`src/rtl/md_step_sequencer.sv`:
```
// Front-end and timestep sequencer for the MD core: slow clock divider, particle
// record loader into per-cell BRAM write ports, and phase-1 / phase-3 step control.
module md_step_sequencer #(
    parameter int N_CELL   = 27,
    parameter int CELL_W   = 8,
    parameter int ADDR_W   = 9,
    parameter int PW       = 96,
    parameter int DIV_HALF = 8,
    parameter int SETTLE   = 99,
    parameter int STEP_W   = 16
) (
    input  logic                            fast_clk,
    input  logic                            reset,
    input  logic                            start,
    input  logic [15:0]                     cfg_n_particles,
    input  logic [STEP_W-1:0]               cfg_n_steps,
    input  logic                            in_valid,
    output logic                            in_ready,
    input  logic [2*PW+CELL_W+ADDR_W-1:0]   in_data,
    input  logic                            phase1_done_in,
    input  logic [N_CELL-1:0]               phase3_done_in,
    output logic                            clk_div,
    output logic                            tick,
    output logic [N_CELL-1:0]               ld_we,
    output logic [ADDR_W-1:0]               ld_addr,
    output logic [PW:0]                     ld_pos,
    output logic [PW:0]                     ld_vel,
    output logic                            mem_set,
    output logic                            phase1_ready,
    output logic                            phase3_ready,
    output logic [STEP_W-1:0]               step_count,
    output logic                            busy,
    output logic                            done,
    output logic                            err_cell
);

    localparam int CNT_W = (DIV_HALF > 2) ? $clog2(DIV_HALF) : 1;
    localparam int SET_W = (SETTLE > 0) ? $clog2(SETTLE + 1) : 1;

    typedef enum logic [2:0] {
        S_IDLE,
        S_LOAD,
        S_ARM,
        S_P1,
        S_P3,
        S_DONE
    } state_t;

    state_t             state;
    logic [CNT_W-1:0]   div_cnt;
    logic [15:0]        load_cnt;
    logic [SET_W-1:0]   settle;

    logic               div_wrap;
    logic               load_pending;
    logic               transfer;
    logic [PW-1:0]      rec_pos;
    logic [PW-1:0]      rec_vel;
    logic [CELL_W-1:0]  rec_cell;
    logic [ADDR_W-1:0]  rec_addr;
    logic               rec_cell_ok;

    assign rec_pos  = in_data[PW-1:0];
    assign rec_vel  = in_data[2*PW-1:PW];
    assign rec_cell = in_data[2*PW +: CELL_W];
    assign rec_addr = in_data[2*PW+CELL_W +: ADDR_W];
    assign rec_cell_ok = ({1'b0, rec_cell} < (CELL_W+1)'(N_CELL));

    // tick marks the fast edge on which clk_div falls; control moves only there,
    // keeping every output stable around the clk_div rising edge seen by the BRAMs.
    assign div_wrap     = (div_cnt == CNT_W'(DIV_HALF - 1));
    assign tick         = div_wrap & clk_div;
    assign load_pending = (load_cnt < cfg_n_particles);
    assign in_ready     = tick & (state == S_LOAD) & load_pending;
    assign transfer     = in_valid & in_ready;

    // NOTE: sequential state uses non-blocking (<=) so every register samples
    // pre-edge values regardless of statement order.
    always_ff @(posedge fast_clk or posedge reset) begin
        if (reset) begin
            div_cnt <= '0;
            clk_div <= 1'b0;
        end else if (div_wrap) begin
            div_cnt <= '0;
            clk_div <= ~clk_div;
        end else begin
            div_cnt <= div_cnt + CNT_W'(1);
        end
    end

    always_ff @(posedge fast_clk or posedge reset) begin
        if (reset) begin
            state        <= S_IDLE;
            load_cnt     <= '0;
            settle       <= '0;
            ld_we        <= '0;
            ld_addr      <= '0;
            ld_pos       <= '0;
            ld_vel       <= '0;
            mem_set      <= 1'b0;
            phase1_ready <= 1'b0;
            phase3_ready <= 1'b0;
            step_count   <= '0;
            busy         <= 1'b0;
            done         <= 1'b0;
            err_cell     <= 1'b0;
        end else if (tick) begin
            case (state)
                S_IDLE, S_DONE: begin
                    if (start) begin
                        state      <= S_LOAD;
                        load_cnt   <= '0;
                        step_count <= '0;
                        err_cell   <= 1'b0;
                        mem_set    <= 1'b0;
                        busy       <= 1'b1;
                        done       <= 1'b0;
                    end
                end
                S_LOAD: begin
                    ld_we <= '0;
                    if (!load_pending) begin
                        state <= S_ARM;
                    end else if (transfer) begin
                        ld_addr  <= rec_addr;
                        ld_pos   <= {1'b0, rec_pos};
                        ld_vel   <= {1'b0, rec_vel};
                        load_cnt <= load_cnt + 16'd1;
                        if (rec_cell_ok) begin
                            for (int i = 0; i < N_CELL; i++)
                                ld_we[i] <= (rec_cell == CELL_W'(i));
                        end else begin
                            err_cell <= 1'b1;
                        end
                    end
                end
                S_ARM: begin
                    mem_set      <= 1'b1;
                    ld_we        <= '0;
                    settle       <= '0;
                    phase1_ready <= 1'b1;
                    state        <= S_P1;
                end
                S_P1: begin
                    // Force results are trusted only after the settle window has elapsed.
                    if (phase1_done_in && settle == SET_W'(SETTLE)) begin
                        phase1_ready <= 1'b0;
                        phase3_ready <= 1'b1;
                        state        <= S_P3;
                    end else if (settle != SET_W'(SETTLE)) begin
                        settle <= settle + SET_W'(1);
                    end
                end
                S_P3: begin
                    if (&phase3_done_in) begin
                        step_count   <= step_count + STEP_W'(1);
                        phase3_ready <= 1'b0;
                        if (cfg_n_steps != '0 && step_count + STEP_W'(1) == cfg_n_steps) begin
                            busy  <= 1'b0;
                            done  <= 1'b1;
                            state <= S_DONE;
                        end else begin
                            settle       <= '0;
                            phase1_ready <= 1'b1;
                            state        <= S_P1;
                        end
                    end
                end
                default: state <= S_IDLE;
            endcase
        end
    end

endmodule

```
`config.mk`:
```
export PLATFORM = asap7
export DESIGN_NAME = md_step_sequencer
export DESIGN_NICKNAME = d
export VERILOG_FILES = /design/src/rtl/md_step_sequencer.sv
export SDC_FILE = /design/constraint.sdc
export NUM_CORES = 1
export LEC_CHECK = 0
export BUFFER_PORTS_ARGS = -buffer_cell BUFx2_ASAP7_75t_R
export CORE_UTILIZATION = 56
export CORNER = BC
export DETAILED_ROUTE_END_ITERATION = 8
export PLACE_DENSITY = 0.87
export SKIP_CTS_REPAIR_TIMING = 1
export SLEW_MARGIN = 40
export SYNTH_ARGS = -nofsm -noshare
export SYNTH_HDL_FRONTEND = slang
export SYNTH_SLANG_ARGS = --single-unit
```
`constraint.sdc`:
```
# times in ps, capacitances in fF
create_clock -name fast_clk -period 1470 [get_ports fast_clk]
set_input_delay 220.5 -clock fast_clk [delete_from_list [all_inputs] [get_ports fast_clk]]
set_output_delay 220.5 -clock fast_clk [all_outputs]
set_load 2 [all_outputs]
```
==> impl_metrics.json, run 1 <==
{
  "routabilityCongestion": 0.5841,
  "synth_xor_area_frac": 0.02130,
  "startpoint": "cfg_n_particles[15]",
  "seqCellArea_um2": 106.1,
  "yosys.area.top_type": "DFFASRHQNx1",
  "yosys_warnings": 1,
  "crit_chain": "BUFx2 -> XNOR2x2 -> OR5x1 -> OR5x1 -> AO221x1 -> AND3x4 -> BUFx16f -> BUFx16f -> BUFx2",
  "ioPinCount": 528,
  "drtIter0Drc": 636,
  "synth-seq-cells": 280,
  "synth_compound_area_frac": 0.2650,
  "timing.rr.end": "ld_vel[64]$_DFFE_PP0P_",
  "endpoint_kind": "primary output",
  "max_stage_delay_ps": 36,
  "ys_seq_area_frac": 0.5222,
  "status": "completed",
  "drtPass1Iterations": 5,
  "multiInputGateArea_um2": 77.74,
  "die_h_um": 21.05,
  "antenna_left": 0,
  "synth_comb_area_leader": "compound AO/OA/AOI/OAI gates",
  "numCtsBuffers": 31,
  "highest_layer": "M5",
  "period_minus_slack_ps": 737.0,
  "clkSinkCount": 280,
  "vias_per_cell": 7.156,
  "worstMarginPinSlew_ps": 180.6,
  "route.detailed.drc": 0,
  "yosysUniqueCellTypes": 37,
  "max-clock-path-buffers": 3,
  "clk_pin_slew_worst_paths_ps": 13,
  "floorplan.initialDensity": 0.5658,
  "synth_top_area_share": 0.5222,
  "async_reset_ff_frac": 1.000,
  "antenna_cells": 0,
  "wl_m3_um": 2524,
  "drt-total-wl_um": 5483,
  "cts_tree": "done",
  "min_from": "mem_set$_DFFE_PP0P_",
  "area_growth_pct": 29.55,
  "synthAdderAreaFrac": 0.001291,
  "peakVddDrop_mv": 0.7178,
  "crit_slowest_cell": "AO221x1",
  "n_fill_cell": 1682,
  "grt_util_all_layers": 0.1432,
  "max_cap_violations": 0,
  "regToRegStartpoint": "state[0]$_DFFE_PP0P_",
  "whs_path_depth": 1,
  "p_leak_nw": 151.0,
  "startpoint_type": "primary input",
  "grt_pass1_vias": 15376,
  "nNetsFinal": 2466,
  "netlist_top_cells_count": "287 x INVx1, 280 x DFFASRHQNx1, 234 x AO21x1",
  "max_freq_mhz": 1357,
  "syn_inst": 1432,
  "die_w_um": 21.05,
  "path_max_fanout": 50,
  "r2r_slack_ps": 1073,
  "num_rows": 70,
  "period_share": 0.5014,
  "synth_ff_type": "DFFASRHQNx1",
  "grt_pass1_wl_um": 8166,
  "finalSetupTns_ps": 0,
  "clkLatencyLatePin_ps": 78,
  "clock-root-buffer": "BUFx4",
  "grt-ovfl-total": 0,
  "crit_type": "in -> out",
  "r2r_cells": 7,
  "wl_per_cell_um": 2.328,
  "fin_hold_ws_ps": 40.22,
  "setup_viol": 0,
  "wl_m4_um": 1018,
  "p_per_area_nw_per_um2": 1700,
  "core-area_um2": 359.3,
  "min_to": "mem_set$_DFFE_PP0P_",
  "rsz0062_at_grt": "no",
  "report.final.hold_viol_count": 0,
  "syn-mean-instance-area_um2": 0.1420,
  "htree_levels": 1,
  "maxSlewHeadroom": 0.4357,
  "slew_viol_final": 0,
  "cp.arrival_ps": 517,
  "synth_area_um2": 203.3,
  "num_vias": 16852,
  "grt_max_degree": 149,
  "layout-drive-gt1-share": 0.4086,
  "synth.most_common_cell": "INVx1",
  "hpwl_um": 4100,
  "die_area_um2": 443.2,
  "worstPathRequired_ps": 1250,
  "ys_top_cells_by_area": "DFFASRHQNx1 52%, OA21x2 11%, AO21x1 10%",
  "hp-class": "reg -> reg",
  "synthSimpleGateAreaFrac": 0.09367,
  "skew_ps": 7.131,
  "placement.io_buffers": 525,
  "m2Wirelength_um": 1550
}
## where the power goes
part	leakage, nW	internal (W)	switching [W]
Clock	7.08	0.000141	0.000101
Combinational	115	0.0000183	0.0000245
Sequential	28.5	0.000162	0
## layout by cell type (no fill, tap or decap), types with 6 or more instances in the layout
master and count:
DFFASRHQNx1 280, BUFx16f 10, OR2x2 15, BUFx2 534, OA21x2 220, OR5x1 9, OR3x1 28, AND4x1 19
OAI22x1 8, AND2x2 24, BUFx8 37, XNOR2x2 16, NOR2x1 28, AND3x1 24, TIEHIx1 280, INVx1 286
OAI21x1 14, OR4x1 10, NAND2x1 29, XOR2x2 11, AO32x1 33, OA211x2 6, AO21x1 234
## worst max path at each step
stage                        to  slack, ps  cells after the start
2_1_floorplan  busy$_DFFE_PP0P_        715                      1
3_3_place_gp           in_ready        750                      7
3_5_place_dp           in_ready        758                      9
4_1_cts                in_ready        757                      9
5_1_grt                in_ready        731                      9
6_report               in_ready        733                      9
## critical path, delay by kind of cell
family / cells / cell delay, ps
buffers and inverters: 4 / 97
AND/OR/NAND/NOR: 3 / 96
AO/OA/AOI/OAI: 1 / 36
XOR/XNOR: 1 / 26
## per-layer routing
metal  vias up  track usage
M1        5983            -
M2        8758       0.3212
M3        1736       0.2755
M4         375      0.06343
M5           0      0.05125
M6           0            0
M7           -            0
## cell families (layout without fill, tap and decap cells)
| logic type | count (synthesis) | count (layout) |
|---|---|---|
| adders and majority gates | 2 | 2 |
| other | 2 | 282 |
| AOI/OAI and AO/OA | 541 | 541 |
| DFF | 280 | 280 |
| buffers and inverters | 379 | 882 |
| and+or+nand+nor | 201 | 201 |
| xor gates and xnor gates | 27 | 27 |
## flip-flops by register name, indices dropped and copies added, names as in the netlist
register      count
step_count       16
load_cnt         16
busy              1
ld_vel           96
div_cnt           3
ld_addr           9
settle            7
done              1
phase1_ready      1
clk_div           1
ld_pos           96
mem_set           1
err_cell          1
state             3
ld_we            27
phase3_ready      1
## through the flow
step	setup slack, ps	total power, W	util	instance area (µm²)	std cells
after floorplan	715.5	0.0001883	-	215.5	1712
after global placement	750.0	0.0002062	0.7009	251.8	2290
after detailed placement	758.0	0.0002073	0.7044	253.1	2294
after CTS	757.5	0.0004468	0.7277	261.4	2349
after global routing	730.8	0.0004590	0.7330	263.3	2355
final	733.0	0.0004476	0.7330	263.3	2355
## cell type report
| class | count | area share |
|---|---|---|
| clock buffers | 53 | 0.03117 |
| tie cells | 282 | 0.04684 |
| repair buffers | 540 | 0.1599 |
| clock inverters | 2 | 0.0005536 |
| multi-input cells | 771 | 0.2952 |
| well taps | 140 | 0.01550 |
| flip-flops and latches | 280 | 0.4031 |
| inverters | 287 | 0.04778 |
(Power assumes the default switching activity.)
==> run 2, diff against run 1 <==
--- a/config.mk
+++ b/config.mk
@@ -6,10 +6,10 @@
 export NUM_CORES = 1
 export LEC_CHECK = 0
 export BUFFER_PORTS_ARGS = -buffer_cell BUFx2_ASAP7_75t_R
-export CORE_UTILIZATION = 56
+export CORE_UTILIZATION = 47
 export CORNER = BC
 export DETAILED_ROUTE_END_ITERATION = 8
-export PLACE_DENSITY = 0.87
+export PLACE_DENSITY = 0.78
 export SKIP_CTS_REPAIR_TIMING = 1
 export SLEW_MARGIN = 40
 export SYNTH_ARGS = -nofsm -noshare
==> constraint.sdc (replaced) <==
# times in ps, capacitances in fF
create_clock -name fast_clk -period 667 [get_ports fast_clk]
set_input_delay 100.05 -clock fast_clk [delete_from_list [all_inputs] [get_ports fast_clk]]
set_output_delay 100.05 -clock fast_clk [all_outputs]
set_load 2 [all_outputs]
==> run 2 against run 1 <==
  * Global-route usage fell by 1.6 points
  * Wire length is 3.3% higher
  * Sequential share of layout area decreased by 0.11 points
  * Critical endpoint unchanged
  * Largest cell class unchanged
  * Largest power group unchanged
==> impl_metrics.json, run 2 (same netlist as run 1, synthesis figures left out) <==
{
  "grt_util_all_layers": 0.1276,
  "area_growth_pct": 29.90,
  "top_usage_layer": "M2",
  "m2_usage": 0.2696,
  "vias_per_cell": 7.003,
  "skew_ps": 5.613,
  "clkLatencyLatePin_ps": 73,
  "slew_viol_final": 0,
  "grt_pass1_vias": 15135,
  "p_sw_w": 0.0002833,
  "design_area_um2": 264.0,
  "nNetsFinal": 2472,
  "period_share": 0.7073,
  "antenna_left": 0,
  "numCtsBuffers": 35,
  "worstMarginPinSlew_ps": 180.7,
  "p_clk_frac": 0.556,
  "die_area_um2": 519.7,
  "die_w_um": 22.80,
  "clock-root-buffer": "BUFx4",
  "multiInputGateArea_um2": 77.74,
  "power_frac_comb": 0.093,
  "path_max_fanout": 56,
  "endpoint_kind": "primary output",
  "num_rows": 76,
  "power.internal_w": 0.0007352,
  "htree_levels": 2,
  "hp-class": "in -> async",
  "seqCellArea_um2": 106.1,
  "swShare": 0.2781,
  "startpoint_type": "flop",
  "final_util": 0.6205,
  "grt_max_degree": 150,
  "cts_tree": "done",
  "worstPathRequired_ps": 567,
  "drtIter0Drc": 502,
  "p_per_area_nw_per_um2": 3858,
  "status": "completed",
  "core-area_um2": 425.5,
  "report.final.hold_viol_count": 0,
  "clk_pin_slew_worst_paths_ps": 12,
  "placement.io_buffers": 525,
  "grt_pass1_wl_um": 8389,
  "reg.largest.list": "ld_pos (96), ld_vel (96), ld_we (27)",
  "drtPass1Iterations": 4,
  "hpwl_um": 4226,
  "max_cap_violations": 0,
  "maxSlewHeadroom": 0.4353,
  "cp.arrival_ps": 372,
  "n_fill_cell": 2250,
  "antenna_cells": 0,
  "max_freq_mhz": 2120,
  "setup_viol": 0,
  "floorplan.initialDensity": 0.4777,
  "place_area_um2": 252.8,
  "route.detailed.drc": 0,
  "die_h_um": 22.80,
  "grt-ovfl-total": 0,
  "layout-drive-gt1-share": 0.4096,
  "clkSinkCount": 280,
  "seqPwrFrac": 0.351,
  "crit_type": "reg -> out",
  "max-clock-path-buffers": 3,
  "routabilityCongestion": 0.5884,
  "num_vias": 16603,
  "ioPinCount": 528,
  "p_leak_nw": 150.5,
  "drt-total-wl_um": 5662,
  "use_m4": 0.07361,
  "layout_commonest_cell": "BUFx2",
  "peakVddDrop_mv": 1.700,
  "rsz0062_at_grt": "no",
  "final_cell_mix": "532 x BUFx2, 286 x INVx1, 280 x DFFASRHQNx1, 280 x TIEHIx1, 234 x AO21x1",
  "period_minus_slack_ps": 471.8,
  "wl_per_cell_um": 2.388,
  "m3_usage": 0.2452,
  "finalSetupTns_ps": 0
}
==> run 2: changes by cell type in the layout (fill, tap and decap cells not counted), moves of 2 or more <==
cell,change
BUFx6f,+4
BUFx16f,-3
BUFx2,-2
BUFx4,+2
BUFx8,+2
==> run 2: cell type report <==
cell class,count,area share
repair buffers,542,0.1584
clock inverters,2,0.0006626
tie cells,282,0.04671
clock buffers,55,0.03341
inverters,287,0.04765
flip-flops and latches,280,0.4020
well taps,152,0.01679
multi-input cells,771,0.2944
==> run 2: power groups by stage <==
stage | sequential (W) | clock (W) | combinational, W
after floorplan | 0.000368 | 0 | 0.0000465
after global placement | 0.000366 | 0 | 0.0000889
after detailed placement | 0.000366 | 0 | 0.0000893
after CTS | 0.000358 | 0.000571 | 0.0000897
after global routing | 0.000358 | 0.000592 | 0.0000994
final | 0.000358 | 0.000566 | 0.0000946
==> run 2: metal layers <==
metal | vias to the layer above | wire (µm)
M6 | 2 | 8
M7 | - | 5
M4 | 347 | 1033
M1 | 5993 | -
M5 | 4 | 382
M2 | 8811 | 1661
M3 | 1446 | 2569
==> run 2: critical path, stage by stage, from the launching register on <==
cell         delay (ps)
DFFASRHQNx1          60
XNOR2x2              31
OR5x1                35
OR5x1                27
AO221x1              36
AND3x4               38
BUFx2                37
==> run 2: through the flow <==
stage          hold slack, ps  power [W]  cells  worst slack (ps)
2_1_floorplan           37.45  0.0004148   1712             32.93
3_3_place_gp            38.86  0.0004552   2307             243.2
3_5_place_dp            38.77  0.0004556   2307             238.5
4_1_cts                 35.77   0.001018   2364             213.4
5_1_grt                 30.13   0.001049   2371             182.7
6_report                35.27   0.001019   2371             195.2
==> run 2: worst paths after layout <==
check	cells past startpoint	slack, ps	start	to
max reg2reg	9	249	state[0]$_DFFE_PP0P_	ld_vel[83]$_DFFE_PP0P_
min	2	35	reset	ld_pos[46]$_DFFE_PP0P_
min in group fast_clk	1	39	mem_set$_DFFE_PP0P_	mem_set$_DFFE_PP0P_
max in group asynchronous	6	441	reset	ld_vel[24]$_DFFE_PP0P_
min reg2reg	1	39	mem_set$_DFFE_PP0P_	mem_set$_DFFE_PP0P_
max	6	195	load_cnt[12]$_DFFE_PP0P_	in_ready
==> run 3, diff against run 2 <==
--- a/config.mk
+++ b/config.mk
@@ -6,10 +6,10 @@
 export NUM_CORES = 1
 export LEC_CHECK = 0
 export BUFFER_PORTS_ARGS = -buffer_cell BUFx2_ASAP7_75t_R
-export CORE_UTILIZATION = 47
+export CORE_UTILIZATION = 52
 export CORNER = BC
 export DETAILED_ROUTE_END_ITERATION = 8
-export PLACE_DENSITY = 0.78
+export PLACE_DENSITY = 0.82
 export SKIP_CTS_REPAIR_TIMING = 1
 export SLEW_MARGIN = 40
 export SYNTH_ARGS = -nofsm -noshare
==> constraint.sdc (replaced) <==
# times in ps, capacitances in fF
create_clock -name fast_clk -period 490 [get_ports fast_clk]
set_input_delay 73.5 -clock fast_clk [delete_from_list [all_inputs] [get_ports fast_clk]]
set_output_delay 73.5 -clock fast_clk [all_outputs]
set_load 2 [all_outputs]
==> run 3 against run 2 <==
  * Clock power increased by 36%
  * Non-clock buffer count stayed put
  * Core utilization grew 6.6 points
  * Worst setup slack got worse by 150 ps
  * Clock skew increased by 0.13 ps
  * Critical path type unchanged
  * Highest routed layer is now M5
==> impl_metrics.json, run 3 (same netlist as run 1, synthesis figures left out) <==
{
  "die_h_um": 21.77,
  "skew_ps": 5.739,
  "path_max_fanout": 50,
  "max-clock-path-buffers": 3,
  "endpoint_kind": "primary output",
  "clkSinkCount": 280,
  "nNetsFinal": 2471,
  "crit_slowest_cell": "DFFASRHQNx1",
  "grt_pass1_vias": 15116,
  "max_cap_violations": 0,
  "layout_commonest_cell": "BUFx2",
  "core-area_um2": 383.2,
  "route.detailed.drc": 0,
  "crit_type": "reg -> out",
  "hp-class": "in -> async",
  "critical_path_buf_inv_count": 1,
  "grt_util_all_layers": 0.1374,
  "worstMarginPinSlew_ps": 150.3,
  "clk_pin_slew_worst_paths_ps": 12,
  "max_freq_mhz": 2268,
  "cts_tree": "done",
  "worstPathRequired_ps": 417,
  "crit_chain": "XNOR2x2 -> OR5x1 -> OR5x1 -> AO221x1 -> AND3x4 -> BUFx2",
  "wl_per_cell_um": 2.347,
  "final_util": 0.6866,
  "area_growth_pct": 29.43,
  "setup_slack_ps": 49.16,
  "maxSlewHeadroom": 0.5302,
  "layout-drive-gt1-share": 0.4096,
  "routabilityCongestion": 0.5968,
  "status": "completed",
  "place_area_um2": 253.4,
  "report.final.hold_viol_count": 0,
  "clkLatencyLatePin_ps": 73,
  "drt-total-wl_um": 5545,
  "final_cell_mix": "529 x BUFx2, 286 x INVx1, 280 x DFFASRHQNx1, 280 x TIEHIx1, 234 x AO21x1",
  "p_per_area_nw_per_um2": 5262,
  "vias_per_cell": 7.111,
  "period_share": 0.8997,
  "grt_max_degree": 129,
  "dp_slack_ps": 120.4,
  "max_stage_delay_ps": 61,
  "cp.arrival_ps": 367,
  "drtIter0Drc": 564,
  "hpwl_um": 4195,
  "setup_viol": 0,
  "peakVddDrop_mv": 2.000,
  "rsz0062_at_grt": "no",
  "num_vias": 16803,
  "num_rows": 72,
  "period_minus_slack_ps": 440.8,
  "antenna_cells": 0,
  "finalSetupTns_ps": 0,
  "grt_pass1_wl_um": 8401,
  "n_fill_cell": 1910,
  "crit_top_cell": "OR5x1",
  "floorplan.initialDensity": 0.5305,
  "slew_viol_final": 0,
  "path_delay_family": "simple AND/OR/NAND/NOR gates",
  "ioPinCount": 528,
  "clock-root-buffer": "BUFx4",
  "numCtsBuffers": 34,
  "startpoint_type": "flop",
  "grt-ovfl-total": 0,
  "htree_levels": 2,
  "stdcell_count": 2363,
  "placement.io_buffers": 525,
  "drtPass1Iterations": 4,
  "die_area_um2": 474.0,
  "p_leak_nw": 149.2,
  "die_w_um": 21.77,
  "placedCellCount": 2304,
  "antenna_left": 0,
  "reg.largest.list": "ld_pos (96), ld_vel (96), ld_we (27)",
  "design_area_um2": 263.1
}
run 3: final timing paths:
kind / startpoint / endpoint / slack, ps / depth (start not counted)
worst min register to register: mem_set$_DFFE_PP0P_ / mem_set$_DFFE_PP0P_ / 39 / 1
worst min-delay path: reset / ld_pos[41]$_DFFE_PP0P_ / 10 / 2
max in group asynchronous: reset / ld_pos[71]$_DFFE_PP0P_ / 368 / 4
worst max register to register: load_cnt[12]$_DFFE_PP0P_ / ld_pos[57]$_DFFE_PP0P_ / 95 / 8
worst max-delay path: load_cnt[12]$_DFFE_PP0P_ / in_ready / 49 / 6
min in group fast_clk: in_data[179] / ld_vel[83]$_DFFE_PP0P_ / 14 / 2
run 3: worst register-to-register path: stages (launching register included):
cell,delay (ps)
DFFASRHQNx1,61
XNOR2x2,33
OR5x1,38
OR5x1,29
AO221x1,36
AND3x4,39
BUFx6f,62
AO21x1,76
OA21x2,14
run 3: layout make-up:
cell class / count / area [µm²] / share of cell area
clock buffer: 53 / 8.719 / 0.03314
clock inverter: 4 / 0.2916 / 0.001108
inverter: 287 / 12.61 / 0.04794
multi-input combinational: 771 / 77.74 / 0.2955
sequential: 280 / 106.1 / 0.4034
tap: 144 / 4.199 / 0.01596
tie: 282 / 12.33 / 0.04688
timing repair buffer: 542 / 41.06 / 0.1561
run 3: power by group:
group	switching, W	total, W	internal, W	leakage [nW]
clock network	0.000312	0.000768	0.000457	7.72
registers	0	0.000487	0.000487	28.5
logic	0.0000741	0.000129	0.0000546	113
run 3: routing by layer:
layer | vias up | wire, µm | track usage
M1 | 5992 | - | -
M2 | 8803 | 1631 | 0.2952
M3 | 1638 | 2565 | 0.2624
M4 | 370 | 981 | 0.07222
M5 | 0 | 366 | 0.05248
M6 | 0 | 0 | 0
M7 | - | 0 | 0
run 3: stage by stage:
step                      hold slack, ps  power (W)
after floorplan                    37.45  0.0005631
after global placement             38.74  0.0006207
after detailed placement           38.82  0.0006232
after CTS                          8.231   0.001384
after global routing               5.943   0.001422
final                              10.10   0.001384
